File: src/rtl/pipelined_alu_core_pkg.sv
// ----------------------------------------------------------------------------
// pipelined_alu_core_pkg
// Shared definitions for the five-stage ALU pipeline:
//   - R-type opcode / shamt constants and the supported funct encodings
//   - alu_op_e  : ALU operation selected in decode, carried to execute
//   - decode_funct() : maps a funct field to an ALU operation plus a legal flag
// ----------------------------------------------------------------------------
package pipelined_alu_core_pkg;

    localparam logic [5:0] OPCODE_RTYPE = 6'h00;
    localparam logic [4:0] SHAMT_ZERO   = 5'd0;

    localparam logic [5:0] FUNCT_ADD = 6'h20;
    localparam logic [5:0] FUNCT_SUB = 6'h22;
    localparam logic [5:0] FUNCT_AND = 6'h24;
    localparam logic [5:0] FUNCT_OR  = 6'h25;
    localparam logic [5:0] FUNCT_XOR = 6'h26;
    localparam logic [5:0] FUNCT_SLT = 6'h2A;

    typedef enum logic [2:0] {
        ALU_ADD,
        ALU_SUB,
        ALU_AND,
        ALU_OR,
        ALU_XOR,
        ALU_SLT
    } alu_op_e;

    typedef struct packed {
        logic    legal;
        alu_op_e op;
    } funct_decode_t;

    function automatic funct_decode_t decode_funct(input logic [5:0] funct);
        funct_decode_t dec;
        dec.legal = 1'b1;
        dec.op    = ALU_ADD;
        case (funct)
            FUNCT_ADD: dec.op = ALU_ADD;
            FUNCT_SUB: dec.op = ALU_SUB;
            FUNCT_AND: dec.op = ALU_AND;
            FUNCT_OR:  dec.op = ALU_OR;
            FUNCT_XOR: dec.op = ALU_XOR;
            FUNCT_SLT: dec.op = ALU_SLT;
            default:   dec.legal = 1'b0;
        endcase
        return dec;
    endfunction

endpackage

File: src/rtl/pipelined_alu_unit.sv
// ----------------------------------------------------------------------------
// pipelined_alu_unit
// Purely combinational ALU used by the execute stage.
// Ports:
//   op        in   alu_op_e         operation to perform
//   operand_a in   DATA_WIDTH       first operand (rs side)
//   operand_b in   DATA_WIDTH       second operand (rt side)
//   result    out  DATA_WIDTH       ADD/SUB wrap modulo 2^DATA_WIDTH,
//                                   AND/OR/XOR bitwise, SLT signed -> 1 or 0
// ----------------------------------------------------------------------------
module pipelined_alu_unit
    import pipelined_alu_core_pkg::*;
#(
    parameter int DATA_WIDTH = 32
) (
    input  alu_op_e               op,
    input  logic [DATA_WIDTH-1:0] operand_a,
    input  logic [DATA_WIDTH-1:0] operand_b,
    output logic [DATA_WIDTH-1:0] result
);

    always_comb begin
        // NOTE: every output of a combinational block gets a default first so
        // no path through the case leaves it unassigned (which would infer a latch).
        result = '0;
        unique case (op)
            ALU_ADD: result = operand_a + operand_b;
            ALU_SUB: result = operand_a - operand_b;
            ALU_AND: result = operand_a & operand_b;
            ALU_OR:  result = operand_a | operand_b;
            ALU_XOR: result = operand_a ^ operand_b;
            ALU_SLT: result[0] = $signed(operand_a) < $signed(operand_b);
            default: result = '0;
        endcase
    end

endmodule

File: src/rtl/pipelined_alu_core.sv
// ----------------------------------------------------------------------------
// pipelined_alu_core
// Five-stage (IF, ID, EX, MEM, WB) R-type ALU pipeline with full forwarding
// and no stalls. The register file lives outside; this core reads it
// combinationally in ID and writes it from the MEM/WB register.
// Ports:
//   clock                          in   single clock, rising edge
//   reset_n                        in   asynchronous active-low reset
//   fetch_enable                   in   instruction at PC is valid; advance fetch
//   PC                             out  32-bit fetch address
//   current_instruction            in   32-bit instruction word at PC
//   register_file_read_address_1/2 out  rs / rt of the instruction in ID
//   register_file_read_value_1/2   in   combinational register-file read data
//   register_file_write_value      out  writeback data
//   register_file_write_address    out  writeback destination
//   register_file_write_enable     out  writeback strobe (never for r0)
//   retired_count                  out  number of writebacks performed
// REG_ADDR_WIDTH is meant to be 5 or 6; the 5-bit instruction fields are
// zero-extended or truncated to it.
// ----------------------------------------------------------------------------
module pipelined_alu_core
    import pipelined_alu_core_pkg::*;
#(
    parameter int          DATA_WIDTH     = 32,
    parameter int          REG_ADDR_WIDTH = 5,
    parameter logic [31:0] PC_RESET       = 32'h0000_0000
) (
    input  logic                      clock,
    input  logic                      reset_n,
    input  logic                      fetch_enable,
    output logic [31:0]               PC,
    input  logic [31:0]               current_instruction,
    output logic [REG_ADDR_WIDTH-1:0] register_file_read_address_1,
    output logic [REG_ADDR_WIDTH-1:0] register_file_read_address_2,
    input  logic [DATA_WIDTH-1:0]     register_file_read_value_1,
    input  logic [DATA_WIDTH-1:0]     register_file_read_value_2,
    output logic [DATA_WIDTH-1:0]     register_file_write_value,
    output logic [REG_ADDR_WIDTH-1:0] register_file_write_address,
    output logic                      register_file_write_enable,
    output logic [31:0]               retired_count
);

    typedef logic [REG_ADDR_WIDTH-1:0] reg_addr_t;
    typedef logic [DATA_WIDTH-1:0]     data_t;

    // IF/ID
    logic        if_id_valid;
    logic [31:0] if_id_instr;

    // ID/EX
    logic      id_ex_valid;
    alu_op_e   id_ex_op;
    reg_addr_t id_ex_rs, id_ex_rt, id_ex_rd;
    data_t     id_ex_value_1, id_ex_value_2;

    // EX/MEM
    logic      ex_mem_valid;
    reg_addr_t ex_mem_rd;
    data_t     ex_mem_result;

    // MEM/WB
    logic      mem_wb_valid;
    reg_addr_t mem_wb_rd;
    data_t     mem_wb_result;

    // ------------------------------------------------------------------ IF
    always_ff @(posedge clock or negedge reset_n) begin
        // NOTE: clocked state is assigned with <= so every register samples the
        // pre-edge values of the others, which is what makes the stages pipeline.
        if (!reset_n) begin
            PC          <= PC_RESET;
            if_id_valid <= 1'b0;
            if_id_instr <= '0;
        end else begin
            // A disabled fetch inserts a bubble; later stages keep draining.
            if_id_valid <= fetch_enable;
            if (fetch_enable) begin
                PC          <= PC + 32'd4;
                if_id_instr <= current_instruction;
            end
        end
    end

    // ------------------------------------------------------------------ ID
    reg_addr_t     id_rs, id_rt, id_rd;
    funct_decode_t id_dec;
    logic          id_legal;
    data_t         id_value_1, id_value_2;

    assign id_rs  = reg_addr_t'(if_id_instr[25:21]);
    assign id_rt  = reg_addr_t'(if_id_instr[20:16]);
    assign id_rd  = reg_addr_t'(if_id_instr[15:11]);
    assign id_dec = decode_funct(if_id_instr[5:0]);

    assign id_legal = (if_id_instr[31:26] == OPCODE_RTYPE) &&
                      (if_id_instr[10:6]  == SHAMT_ZERO)   &&
                      id_dec.legal;

    assign register_file_read_address_1 = id_rs;
    assign register_file_read_address_2 = id_rt;

    // The register file has no internal write-through, so a value being
    // written back this cycle must be taken from the writeback port directly.
    assign id_value_1 = (register_file_write_enable && id_rs != '0 &&
                         register_file_write_address == id_rs)
                        ? register_file_write_value : register_file_read_value_1;
    assign id_value_2 = (register_file_write_enable && id_rt != '0 &&
                         register_file_write_address == id_rt)
                        ? register_file_write_value : register_file_read_value_2;

    always_ff @(posedge clock or negedge reset_n) begin
        // NOTE: data registers are reset alongside the valid bits so the
        // pipeline contents are fully deterministic coming out of reset.
        if (!reset_n) begin
            id_ex_valid   <= 1'b0;
            id_ex_op      <= ALU_ADD;
            id_ex_rs      <= '0;
            id_ex_rt      <= '0;
            id_ex_rd      <= '0;
            id_ex_value_1 <= '0;
            id_ex_value_2 <= '0;
        end else begin
            id_ex_valid   <= if_id_valid && id_legal;
            id_ex_op      <= id_dec.op;
            id_ex_rs      <= id_rs;
            id_ex_rt      <= id_rt;
            id_ex_rd      <= id_rd;
            id_ex_value_1 <= id_value_1;
            id_ex_value_2 <= id_value_2;
        end
    end

    // ------------------------------------------------------------------ EX
    data_t ex_operand_a, ex_operand_b, ex_result;

    // The younger producer (EX/MEM) is checked first so it wins over MEM/WB.
    always_comb begin
        ex_operand_a = id_ex_value_1;
        if (ex_mem_valid && id_ex_rs != '0 && ex_mem_rd == id_ex_rs)
            ex_operand_a = ex_mem_result;
        else if (mem_wb_valid && id_ex_rs != '0 && mem_wb_rd == id_ex_rs)
            ex_operand_a = mem_wb_result;

        ex_operand_b = id_ex_value_2;
        if (ex_mem_valid && id_ex_rt != '0 && ex_mem_rd == id_ex_rt)
            ex_operand_b = ex_mem_result;
        else if (mem_wb_valid && id_ex_rt != '0 && mem_wb_rd == id_ex_rt)
            ex_operand_b = mem_wb_result;
    end

    pipelined_alu_unit #(
        .DATA_WIDTH (DATA_WIDTH)
    ) u_alu (
        .op        (id_ex_op),
        .operand_a (ex_operand_a),
        .operand_b (ex_operand_b),
        .result    (ex_result)
    );

    always_ff @(posedge clock or negedge reset_n) begin
        if (!reset_n) begin
            ex_mem_valid  <= 1'b0;
            ex_mem_rd     <= '0;
            ex_mem_result <= '0;
        end else begin
            ex_mem_valid  <= id_ex_valid;
            ex_mem_rd     <= id_ex_rd;
            ex_mem_result <= ex_result;
        end
    end

    // ----------------------------------------------------------- MEM / WB
    // No memory operations exist; MEM simply carries the result one stage.
    always_ff @(posedge clock or negedge reset_n) begin
        if (!reset_n) begin
            mem_wb_valid  <= 1'b0;
            mem_wb_rd     <= '0;
            mem_wb_result <= '0;
        end else begin
            mem_wb_valid  <= ex_mem_valid;
            mem_wb_rd     <= ex_mem_rd;
            mem_wb_result <= ex_mem_result;
        end
    end

    // Writes to r0 are discarded here rather than in decode, so they still
    // flow through the pipeline but never reach the register file.
    assign register_file_write_enable  = mem_wb_valid && (mem_wb_rd != '0);
    assign register_file_write_address = mem_wb_rd;
    assign register_file_write_value   = mem_wb_result;

    always_ff @(posedge clock or negedge reset_n) begin
        if (!reset_n)
            retired_count <= '0;
        else if (register_file_write_enable)
            retired_count <= retired_count + 32'd1;
    end

endmodule

File: config.mk
export PLATFORM = ihp-sg13g2
export DESIGN_NAME = pipelined_alu_core
export DESIGN_NICKNAME = d
export VERILOG_FILES = /design/src/rtl/pipelined_alu_core_pkg.sv /design/src/rtl/pipelined_alu_unit.sv /design/src/rtl/pipelined_alu_core.sv
export SDC_FILE = /design/constraint.sdc
export NUM_CORES = 1
export LEC_CHECK = 0
export BUFFER_PORTS_ARGS = -buffer_cell sg13g2_buf_4
export CAP_MARGIN = 10
export CORE_MARGIN = 17
export CORE_UTILIZATION = 53
export CTS_CLUSTER_SIZE = 5
export DETAILED_ROUTE_END_ITERATION = 16
export PLACE_DENSITY_LB_ADDON = 0.15
export SKIP_LAST_GASP = 1
export SLEW_MARGIN = 20
export SYNTH_ARGS = -nofsm -noshare
export SYNTH_HDL_FRONTEND = slang
export SYNTH_SLANG_ARGS = --single-unit
File: constraint.sdc
create_clock -name clock -period 7.49 [get_ports clock]
set_input_delay 0.749 -clock clock [delete_from_list [all_inputs] [get_ports clock]]
set_output_delay 0.749 -clock clock [all_outputs]
set_load 0.1 [all_outputs]
==> results of run 1 <==
-- stage by stage --
step                worst slack [ns]  cell area (µm²)
global route                    2.82            33800
CTS                             3.26            33800
global placement                3.35            31000
detailed placement              3.27            31000
finish                          3.17            33800
floorplan                       3.79            29000
-- cell usage in the layout (no fill, tap or decap), drive strengths merged, types with 6 or more instances in the layout --
master    n
inv      72
or3       6
a22oi    56
o21ai   159
a21o     53
nor4     31
and3     29
nand3    47
a21oi   139
dfrbpq  254
xnor2    68
a221oi   36
nand2   189
nor2b    15
nand4    19
nor2    126
and2     66
buf     406
mux2    131
and4      7
or2      20
nand2b   33
xor2     58
nor3     36
-- flip-flops by register name, indices dropped and copies added, names as in the netlist, 5 cells and up --
register                     count
ex_mem_result                   32
register_file_write_value       32
id_ex_rt                         5
id_ex_value_1                   32
id_ex_value_2                   32
PC                              30
ex_mem_rd                        5
id_ex_rd                         5
register_file_write_address      5
id_ex_rs                         5
retired_count                   32
if_id_instr                     32
-- layout make-up --
cell class | instances | share of cell area (%)
Clock buffer | 65 | 8.14
Clock inverter | 1 | 0.0161
Inverter | 71 | 1.14
Multi-Input combinational cell | 1327 | 42.1
Sequential cell | 254 | 36.8
Tie cell | 2 | 0.0429
Timing Repair Buffer | 341 | 11.8
-- cell families after synthesis --
kind of cell           after synthesis  synth area share, %
AND/OR/NAND/NOR                    627                 18.9
AO/OA/AOI/OAI                      443                 15.6
buffers and inverters              286                 8.09
flip-flops                         254                 42.9
multiplexers                       131                 8.19
XOR/XNOR                           126                 6.30
other                                1               0.0250
-- how the worst max path moves through the flow --
stage	cells past startpoint	to	slack (ns)
detailed placement	20	ex_mem_result[30]$_DFF_PN0_	3.27
CTS	20	ex_mem_result[0]$_DFF_PN0_	3.26
finish	20	ex_mem_result[30]$_DFF_PN0_	3.17
global route	20	ex_mem_result[31]$_DFF_PN0_	2.82
global placement	20	ex_mem_result[31]$_DFF_PN0_	3.35
floorplan	26	retired_count[31]$_DFFE_PN0P_	3.79
-- metal layers --
layer	routed length [µm]	part of all wire [%]	up-vias
Metal5	78	0.13	-
Metal1	-	-	6955
Metal2	30700	50	6317
Metal4	2670	4.3	19
Metal3	28000	46	453
-- critical path: stages, from the launching register on --
cell and delay, ns:
dfrbpq_1 0.27, or2_1 0.14, a221oi_1 0.40, buf_1 0.26, buf_1 0.20, and2_1 0.33, a21oi_1 0.13, a221oi_1 0.33
a221oi_1 0.21, o21ai_1 0.36, nor3_2 0.13, o21ai_1 0.22, a22oi_1 0.13, nor3_1 0.16, o21ai_1 0.16, nand3_1 0.08
nand3_1 0.25, a21o_1 0.21, nand3_1 0.06, nand4_1 0.12, o21ai_1 0.06
-- report_power, final --
part	internal, µW	switching [µW]
combinational	217	427
clock	1160	480
sequential	1970	82.9
==> results by group, run 1 <==
Status
  – Status: complete, no violations

STA
  – Worst rel slew slack: between 70 and 80%
  – Max-fanout violation count: 0
  – Slew Limit Fails: 0
  – Fmax: 0.231 GHz
  – Final setup fails: 0
  – RSZ-0062 raised after global routing: no
  – Hold WS: 0.171 ns
  – Skew final: 0.0256 ns
  – Final setup TNS: 0 ns
  – Final Hold Fails: 0
  – Final period utilization: 57.7%
  – Worst-Margin Slew: 0.738 ns
  – Tmin final: between 4 and 5 ns

Floorplanning
  – Tapcells: 0
  – Die height: 268 µm
  – Die span in x: 268 µm
  – Core area: 53800 µm²
  – Die area: 71800 µm²
  – Io pins: ~210
  – # rows: 61
  – Starting density of the core: between 50 and 60%

Worst setup path
  – Worst Setup SP: register_file_write_address[4]$_DFF_PN0_
  – Critical Path Fanout Max: 8
  – CP endpoint kind: flip-flop
  – Reg-to-Reg Start: register_file_write_address[4]$_DFF_PN0_
  – Critical Path RT: 7.69 ns
  – CP Data Arrival Time: 4.52 ns
  – Reg-to-reg slack, setup: 3.17 ns
  – Crit path kind: flip-flop to flip-flop
  – R2r endpoint: ex_mem_result[30]$_DFF_PN0_
  – R2R cell count: 20
  – Startpoint class of the critical path: flip-flop

CTS
  – Hold Buf Count CTS: 0
  – Num Clock Sinks: 254
  – CTS H-tree lvls: 3
  – Clock buffer depth: 3
  – Clk Latency, worst-skew pair: 0.34 ns
  – CTS root buffer: buf_8
  – CTS Buf Count: 60
  – Clk slew on worst S/H paths: 0.03 ns
  – TritonCTS clock tree: built
  – Post-CTS sizing: 0
  – Total setup buffers inserted after CTS: 0

Power
  – Power Density: 129 nW/µm²
  – Peak supply drop: approximately 2.9 mV
  – Leakage power: 1.50 µW
  – Overall power: 4350 µW

Drt
  – Detailed-route DRC error count: 0
  – Routed Antenna Nets: 0
  – Vias post-DR: 13744
  – Vias/cell: 6.67
  – Wire length per cell: 29.8 µm
  – DRT Pass-1 Iters: 5
  – DR iter-0 viols: 999
  – WL final: 61.5 mm

Synthesis
  – Syn. warnings: 1
  – Syn Std Cell Area: 29000 µm²
  – Syn avg cell area: 15.5 µm²
  – Top_reg_cell synth: dfrbpq_1
  – Count leader, synth: dfrbpq_1
  – Sequential-to-total area share from yosys stat: 42.9%
  – Most common library cells after synthesis: dfrbpq_1 (254), nand2_1 (187), o21ai_1 (159)
  – Synth area leaders: dfrbpq_1 (43%), mux2_1 (8.2%), o21ai_1 (5.0%)
  – Yosys top cell area share: 42.9%
  – Distinct cells, synth: 35
  – Synth area leader: dfrbpq_1
  – #FFs+latches synth: 254
  – Synth Instances: 1868

Hold path
  – Hold Crit Endpoint: ex_mem_rd[2]$_DFF_PN0_
  – Hold path depth: 0
  – Hold crit path type: flip-flop to flip-flop
  – Hold Crit Start: id_ex_rd[2]$_DFF_PN0_

Finish
  – Sequential Area: roughly 12000 µm²
  – Area of the multi-input gates: 14200 µm²
  – FILL cells: 2687
  – Area Growth Syn to Fin: 16.5%
  – Layout Cells excl Fill: 2061
  – Share of cells above drive strength 1: approximately 14%
  – Layout Nets: between 2000 and 2500
  – Ant diodes: 0
  – Layout Utilization: ~63%

Global routing
  – Largest net degree at the start of global routing: 9
  – GRT overflow: 0
  – Vias in the first global route: 13839
  – First-pass GRT wire length: 95.4 mm
  – Gr usage total: between 10 and 15%
  – Initial antenna violation count: 0
  – Metal3 Usage GRT: about 18%
  – Metal4 Usage GRT: 0.227%
  – Metal2 usage: around 27%
  – Global route hottest layer: Metal2

Place
  – Routability cong.: 0.558
  – Hpwl dp: 48.6 mm
  – Port bufs: around 210
  – DP Cell Count: 1995

Run
  – Max Cap Viol: 0
Note: power is estimated with default switching activity, not from simulation.
==> inputs of run 2 (changes only) <==
--- a/config.mk
+++ b/config.mk
@@ -5,6 +5,7 @@
 export SDC_FILE = /design/constraint.sdc
 export NUM_CORES = 1
 export LEC_CHECK = 0
+export ABC_AREA = 1
 export BUFFER_PORTS_ARGS = -buffer_cell sg13g2_buf_4
 export CAP_MARGIN = 10
 export CORE_MARGIN = 17
==> constraint.sdc (replaced) <==
create_clock -name clock -period 3.8 [get_ports clock]
set_input_delay 0.38 -clock clock [delete_from_list [all_inputs] [get_ports clock]]
set_output_delay 0.38 -clock clock [all_outputs]
set_load 0.1 [all_outputs]
==> run 2 against run 1 <==
  * The flow now finishes with violations (setup timing)
  * Total power grew 96%
  * Core utilization up 5.7 points
  * Sequential share of layout area rose by 1.6 points
  * Combinational power grew 93%
  * Worst setup slack lost 3.3 ns
  * Register-to-register slack lost 3.3 ns
  * Clock power is 97% higher
  * Sequential power increased by 96%
  * Global-route usage shrank 0.61 points
  * Critical path type unchanged
  * Largest power group unchanged
==> results by group, run 2 <==
Worst setup path
  – Startpoint class of the critical path: flip-flop
  – Critical Path Sink: ex_mem_result[11]$_DFF_PN0_
  – Most Frequent Cell on Critical Path: buf_1
  – CP peak stage delay: 0.24 ns
  – Worst Setup SP: register_file_write_address[2]$_DFF_PN0_
  – Reg-to-Reg Start: register_file_write_address[2]$_DFF_PN0_
  – Critical Path RT: 4.00 ns
  – CP endpoint kind: flip-flop
  – CP Data Arrival Time: 4.15 ns
  – Crit path kind: flip-flop to flip-flop
  – Crit-path slowest cell: dfrbpq_2
  – Reg-to-reg slack, setup: -0.15 ns
  – R2r endpoint: ex_mem_result[11]$_DFF_PN0_
  – Critical Path Fanout Max: 6
  – R2R cell count: 47

Finish
  – Commonest cells after routing, fill and taps aside: nand2_1 (263), dfrbpq_1 (242), buf_1 (222)
  – Layout Cells excl Fill: 2151
  – Share of cells above drive strength 1: 22.3%
  – Layout Utilization: 68.5%
  – Commonest non-fill, non-tap cell in the layout: nand2_1
  – Area Growth Syn to Fin: 25.8%
  – Layout Nets: 2246
  – Post-route cell area: 32500 µm²
  – Ant diodes: 0

Floorplanning
  – Io pins: approximately 210
  – # rows: 57
  – Starting density of the core: 54.4%
  – Die height: 255 µm
  – Die area: between 60000 and 70000 µm²
  – Tapcells: 0
  – Core area: 47400 µm²
  – Die span in x: approximately 250 µm

Status
  – Status: complete, but fails checks
  – Failing checks: setup timing

Place
  – DP Cell Count: 2000
  – Routability cong.: 0.572
  – Hpwl dp: about 41 mm
  – Port bufs: 208
  – Placed cell area: just under 30000 µm²

STA
  – Final setup fails: 1
  – Final setup margin: -0.151 ns
  – Worst rel slew slack: 77.0%
  – RSZ-0062 raised after global routing: yes
  – Tmin final: 3.95 ns
  – Slew Limit Fails: 0
  – Skew final: 0.0101 ns
  – Fmax: 0.253 GHz
  – Worst-Margin Slew: 0.576 ns
  – Max-fanout violation count: 0
  – Final period utilization: 104%
  – Final Hold Fails: 0

CTS
  – CTS root buffer: buf_8
  – CTS Buf Count: 60
  – TritonCTS clock tree: built
  – Clk slew on worst S/H paths: 0.02 ns
  – Clk Latency, worst-skew pair: 0.33 ns
  – Num Clock Sinks: between 200 and 300
  – Clock buffer depth: 3
  – CTS H-tree lvls: 3

Power
  – Combinational power share: 14.6%
  – Power Density: 262 nW/µm²
  – Psw: 1930 µW
  – Pint: between 6000 and 7000 µW
  – Peak supply drop: roughly 5.5 mV
  – Sequential share of power: 47.5%
  – Clock share of power: between 30% and 40%
  – Sw Ratio: 22.6%
  – Leakage power: 1.19 µW

Global routing
  – Largest net degree at the start of global routing: 9
  – Vias in the first global route: 12467
  – First-pass GRT wire length: 81.3 mm
  – Gr usage total: 10.4%
  – Initial antenna violation count: 0
  – GRT overflow: 0

Drt
  – WL final: 53.2 mm
  – Vias/cell: a little under 6
  – Detailed-route DRC error count: 0
  – Routed Antenna Nets: 0
  – DRT Pass-1 Iters: 5
  – Wire length per cell: 24.7 µm
  – DR iter-0 viols: roughly 760
  – Vias post-DR: between 10000 and 15000

Synthesis
  – Synth area leader: dfrbpq_1
  – Top_reg_cell synth: dfrbpq_1
  – #FFs+latches synth: 254
  – Syn. warnings: 1
  – Synth Instances: 1718
  – Count leader, synth: nand2_1
  – Syn avg cell area: between 15 and 20 µm²
  – Sequential-to-total area share from yosys stat: roughly 48%
  – Yosys top cell area share: 48.3%
  – Syn Std Cell Area: 25800 µm²
  – Distinct cells, synth: 37
  – Synth area leaders: dfrbpq_1 (48%), nand2_1 (7.9%), o21ai_1 (5.5%)
  – Most common library cells after synthesis: nand2_1 (280), dfrbpq_1 (254), inv_1 (217)

Hold path
  – Hold path depth: 0
  – Hold Crit Start: id_ex_rd[1]$_DFF_PN0_
  – Hold crit path type: flip-flop to flip-flop

Run
  – Max Cap Viol: 0
-- run 2: stage by stage --
stage	setup WS (ns)	power, µW	setup TNS [ns]	hold slack, ns
detailed placement	-0.0991	5260	-0.251	0.186
finish	-0.151	8510	-0.151	0.185
floorplan	0.00550	4880	0	0.184
global placement	0.00693	5240	0	0.184
CTS	-0.00466	8500	-0.00466	0.187
global route	-0.492	8760	-3.18	0.176
-- run 2: per-layer routing --
metal / track usage, % / wire, µm
Metal5: 0 / 0
Metal4: 0.0733 / 2190
Metal3: 17.3 / 24400
Metal2: 25.0 / 26700
-- run 2: worst min path at each step --
stage	to
after global routing	id_ex_value_1[21]$_DFF_PN0_
after floorplan	ex_mem_rd[0]$_DFF_PN0_
after CTS	id_ex_value_1[7]$_DFF_PN0_
after global placement	ex_mem_rd[0]$_DFF_PN0_
final	ex_mem_rd[1]$_DFF_PN0_
after detailed placement	ex_mem_rd[3]$_DFF_PN0_
-- run 2: cell type report --
type                    instances  area [µm²]
clock buffers                  65        2750
clock inverters                 1        5.44
fillers                      2253       14900
inverters                     238        1420
multi-input cells            1148       11000
flip-flops and latches        254       12500
tie cells                       2        14.5
repair buffers                443        4800
-- run 2: power groups by stage --
| stage | combinational (µW) | clock (µW) | sequential (µW) |
|---|---|---|---|
| after floorplan | 481 | 0 | 4400 |
| after global placement | 1180 | 0 | 4060 |
| after detailed placement | 1200 | 0 | 4060 |
| after CTS | 1210 | 3260 | 4040 |
| after global routing | 1330 | 3370 | 4060 |
| final | 1240 | 3230 | 4040 |
-- run 2: critical path: cells and delay by family (launching register included) --
kind / cells / cell delay (ns)
flops: 1 / 0.24
buf+inv: 28 / 2.01
simple gates: 15 / 1.29
compound gates: 4 / 0.31
-- run 2: cell families (layout without fill, tap and decap cells) --
group | after synthesis | in the layout | synth area share, %
other | 1 | 2 | 0.0281
multiplexers | 20 | 20 | 1.41
buffers and inverters | 315 | 747 | 9.66
AO/OA/AOI/OAI | 359 | 359 | 13.6
XOR/XNOR | 77 | 77 | 4.33
AND/OR/NAND/NOR | 692 | 692 | 22.7
flip-flops | 254 | 254 | 48.3
-- run 2: repair_timing --
item	CTS	global route
hold buffers	0	0
endpoints found under the setup margin	6	17
setup buffers	4	81
resized for setup	6	54
pin swaps	1	36
==> inputs of run 3 (changes only) <==
--- a/config.mk
+++ b/config.mk
@@ -8,7 +8,7 @@
 export ABC_AREA = 1
 export BUFFER_PORTS_ARGS = -buffer_cell sg13g2_buf_4
 export CAP_MARGIN = 10
-export CORE_MARGIN = 17
+export CORE_MARGIN = 20
 export CORE_UTILIZATION = 53
 export CTS_CLUSTER_SIZE = 5
 export DETAILED_ROUTE_END_ITERATION = 16
==> run 3 against run 2 <==
  * Total power down 0.26%
  * The run still ends with setup timing unresolved
  * Critical path type unchanged
  * Via count down 2.8%
  * Worst setup slack better by 0.15 ns
  * Combinational power about the same
==> results by group, run 3 (synthesis gave the netlist of run 2 again) <==
Drt
  – DRT Pass-1 Iters: 5
  – Routed wl Metal3: 23.7 mm
  – WL final: 52.6 mm
  – DR iter-0 viols: 624
  – Vias post-DR: 12431
  – Uppermost layer routed: Metal5
  – Routed Metal4 length: 2.26 mm
  – Routed Antenna Nets: 0
  – Vias/cell: ~6
  – Detailed-route DRC error count: 0
  – Wire length per cell: ~25 µm
  – WL Metal2: 26.6 mm

Finish
  – Commonest cells after routing, fill and taps aside: nand2_1 (265), dfrbpq_1 (249), inv_1 (217)
  – Share of cells above drive strength 1: a little over a fifth
  – Layout Utilization: 67.8%
  – Layout Nets: 2224
  – Commonest non-fill, non-tap cell in the layout: nand2_1
  – Sequential Area: 12500 µm²
  – Post-route cell area: ~32000 µm²
  – FILL cells: 2258
  – Area of the multi-input gates: between 10000 and 15000 µm²
  – Ant diodes: 0
  – Area Growth Syn to Fin: 24.9%

STA
  – Final Hold Fails: 0
  – Final period utilization: 100%
  – Max-fanout violation count: 0
  – Fmax: 0.263 GHz
  – RSZ-0062 raised after global routing: yes
  – Slew Limit Fails: 0
  – Worst-Margin Slew: 0.695 ns
  – Skew final: 0.0162 ns
  – Tmin final: 3.80 ns
  – Final setup fails: 1
  – Final setup margin: -0.00349 ns
  – Final setup TNS: -0.00349 ns
  – Worst rel slew slack: 72.3%

Status
  – Status: complete, but fails checks
  – Failing checks: setup timing

CTS
  – Num Clock Sinks: 254
  – Clock buffer depth: 3
  – Clk Latency, worst-skew pair: 0.33 ns
  – Clk slew on worst S/H paths: 0.02 ns
  – Hold Buf Count CTS: 0
  – CTS root buffer: buf_8
  – CTS Buf Count: 60
  – TritonCTS clock tree: built
  – CTS H-tree lvls: 3

Floorplanning
  – Die height: 261 µm
  – Die area: 67900 µm²
  – Die span in x: ~260 µm
  – Starting density of the core: 54.3%
  – Io pins: 211
  – Core area: 47500 µm²
  – # rows: 57
  – Tapcells: 0

Worst setup path
  – Startpoint class of the critical path: flip-flop
  – Cell family with most CP delay: simple AND/OR/NAND/NOR gates
  – Crit-path slowest cell: dfrbpq_2
  – CP peak stage delay: 0.25 ns
  – CP bufs+invs: 3
  – Critical Path Fanout Max: 7
  – CP Data Arrival Time: 4.02 ns
  – Critical Path RT: 4.02 ns
  – Reg-to-reg slack, setup: -0.003 ns
  – Crit path kind: flip-flop to flip-flop
  – CP endpoint kind: flip-flop
  – Most Frequent Cell on Critical Path: nand2_2

Place
  – Port bufs: between 200 and 250
  – Placed cell area: roughly 29000 µm²
  – Routability cong.: 0.572
  – Place WS: -0.119 ns
  – Hpwl dp: 41.0 mm

Power
  – Peak supply drop: 4.94 mV
  – Pint: 6580 µW
  – Leakage power: 1.21 µW
  – Psw: between 1500 and 2000 µW
  – Combinational power share: 14.5%
  – Sequential share of power: 47.5%
  – Clock share of power: between 30 and 40%
  – Power Density: 264 nW/µm²
  – Sw Ratio: between 20% and 30%

Global routing
  – First-pass GRT wire length: 81.4 mm
  – Largest net degree at the start of global routing: 9
  – Initial antenna violation count: 0
  – GRT overflow: 0
  – Vias in the first global route: about 12000
  – Gr usage total: 9.96%

Run
  – Max Cap Viol: 0

Hold path
  – Hold crit path type: flip-flop to flip-flop
## run 3: layout make-up
cell class	instances	share of cell area [%]
clock buffers	65	8.55
clock inverters	1	0.0169
inverters	238	4.38
multi-input cells	1148	34.0
flip-flops and latches	254	38.7
tie cells	2	0.0451
repair buffers	421	14.3
## run 3: worst paths after layout
kind,end,start,cells after the start
setup / recovery,ex_mem_result[31]$_DFF_PN0_,register_file_write_address[2]$_DFF_PN0_,45
hold / removal,ex_mem_rd[3]$_DFF_PN0_,id_ex_rd[3]$_DFF_PN0_,0
setup reg to reg,ex_mem_result[31]$_DFF_PN0_,register_file_write_address[2]$_DFF_PN0_,45
hold reg to reg,ex_mem_rd[3]$_DFF_PN0_,id_ex_rd[3]$_DFF_PN0_,0
max in group asynchronous,id_ex_rt[4]$_DFF_PN0_,reset_n,6
min in group asynchronous,retired_count[24]$_DFFE_PN0P_,reset_n,1
## run 3: power by group through the flow
stage,Clock (µW),Sequential (µW),Combinational (µW)
after floorplan,0,4400,481
after global placement,0,4050,1190
after detailed placement,0,4060,1200
after CTS,3250,4040,1210
after global routing,3360,4060,1320
final,3220,4040,1230
## run 3: per-layer routing
metal / global-route usage, % / vias to the layer above
Metal5: 0 / -
Metal2: 24.2 / 5508
Metal4: 0.0886 / 3
Metal1: - / 6571
Metal3: 16.3 / 349
## run 3: worst register-to-register path: cells and delay by family, from the launching register on
family	cells	stage delay, ns
AND/OR/NAND/NOR	40	3.09
buffers and inverters	3	0.18
AO/OA/AOI/OAI	2	0.21
flip-flops	1	0.25
## run 3: metrics by stage
stage	power (µW)	instances	hold WS [ns]
floorplan	4880	1719	0.184
global placement	5240	1996	0.184
detailed placement	5260	1996	0.184
CTS	8500	2074	0.178
global route	8740	2129	0.170
finish	8490	2129	0.190
## run 3: what timing repair did
item	CTS	global route
gates resized for setup	8	27
endpoints found under the setup margin	7	18
setup buffers	12	55
endpoints found under the hold margin	0	0
pin swaps	7	30
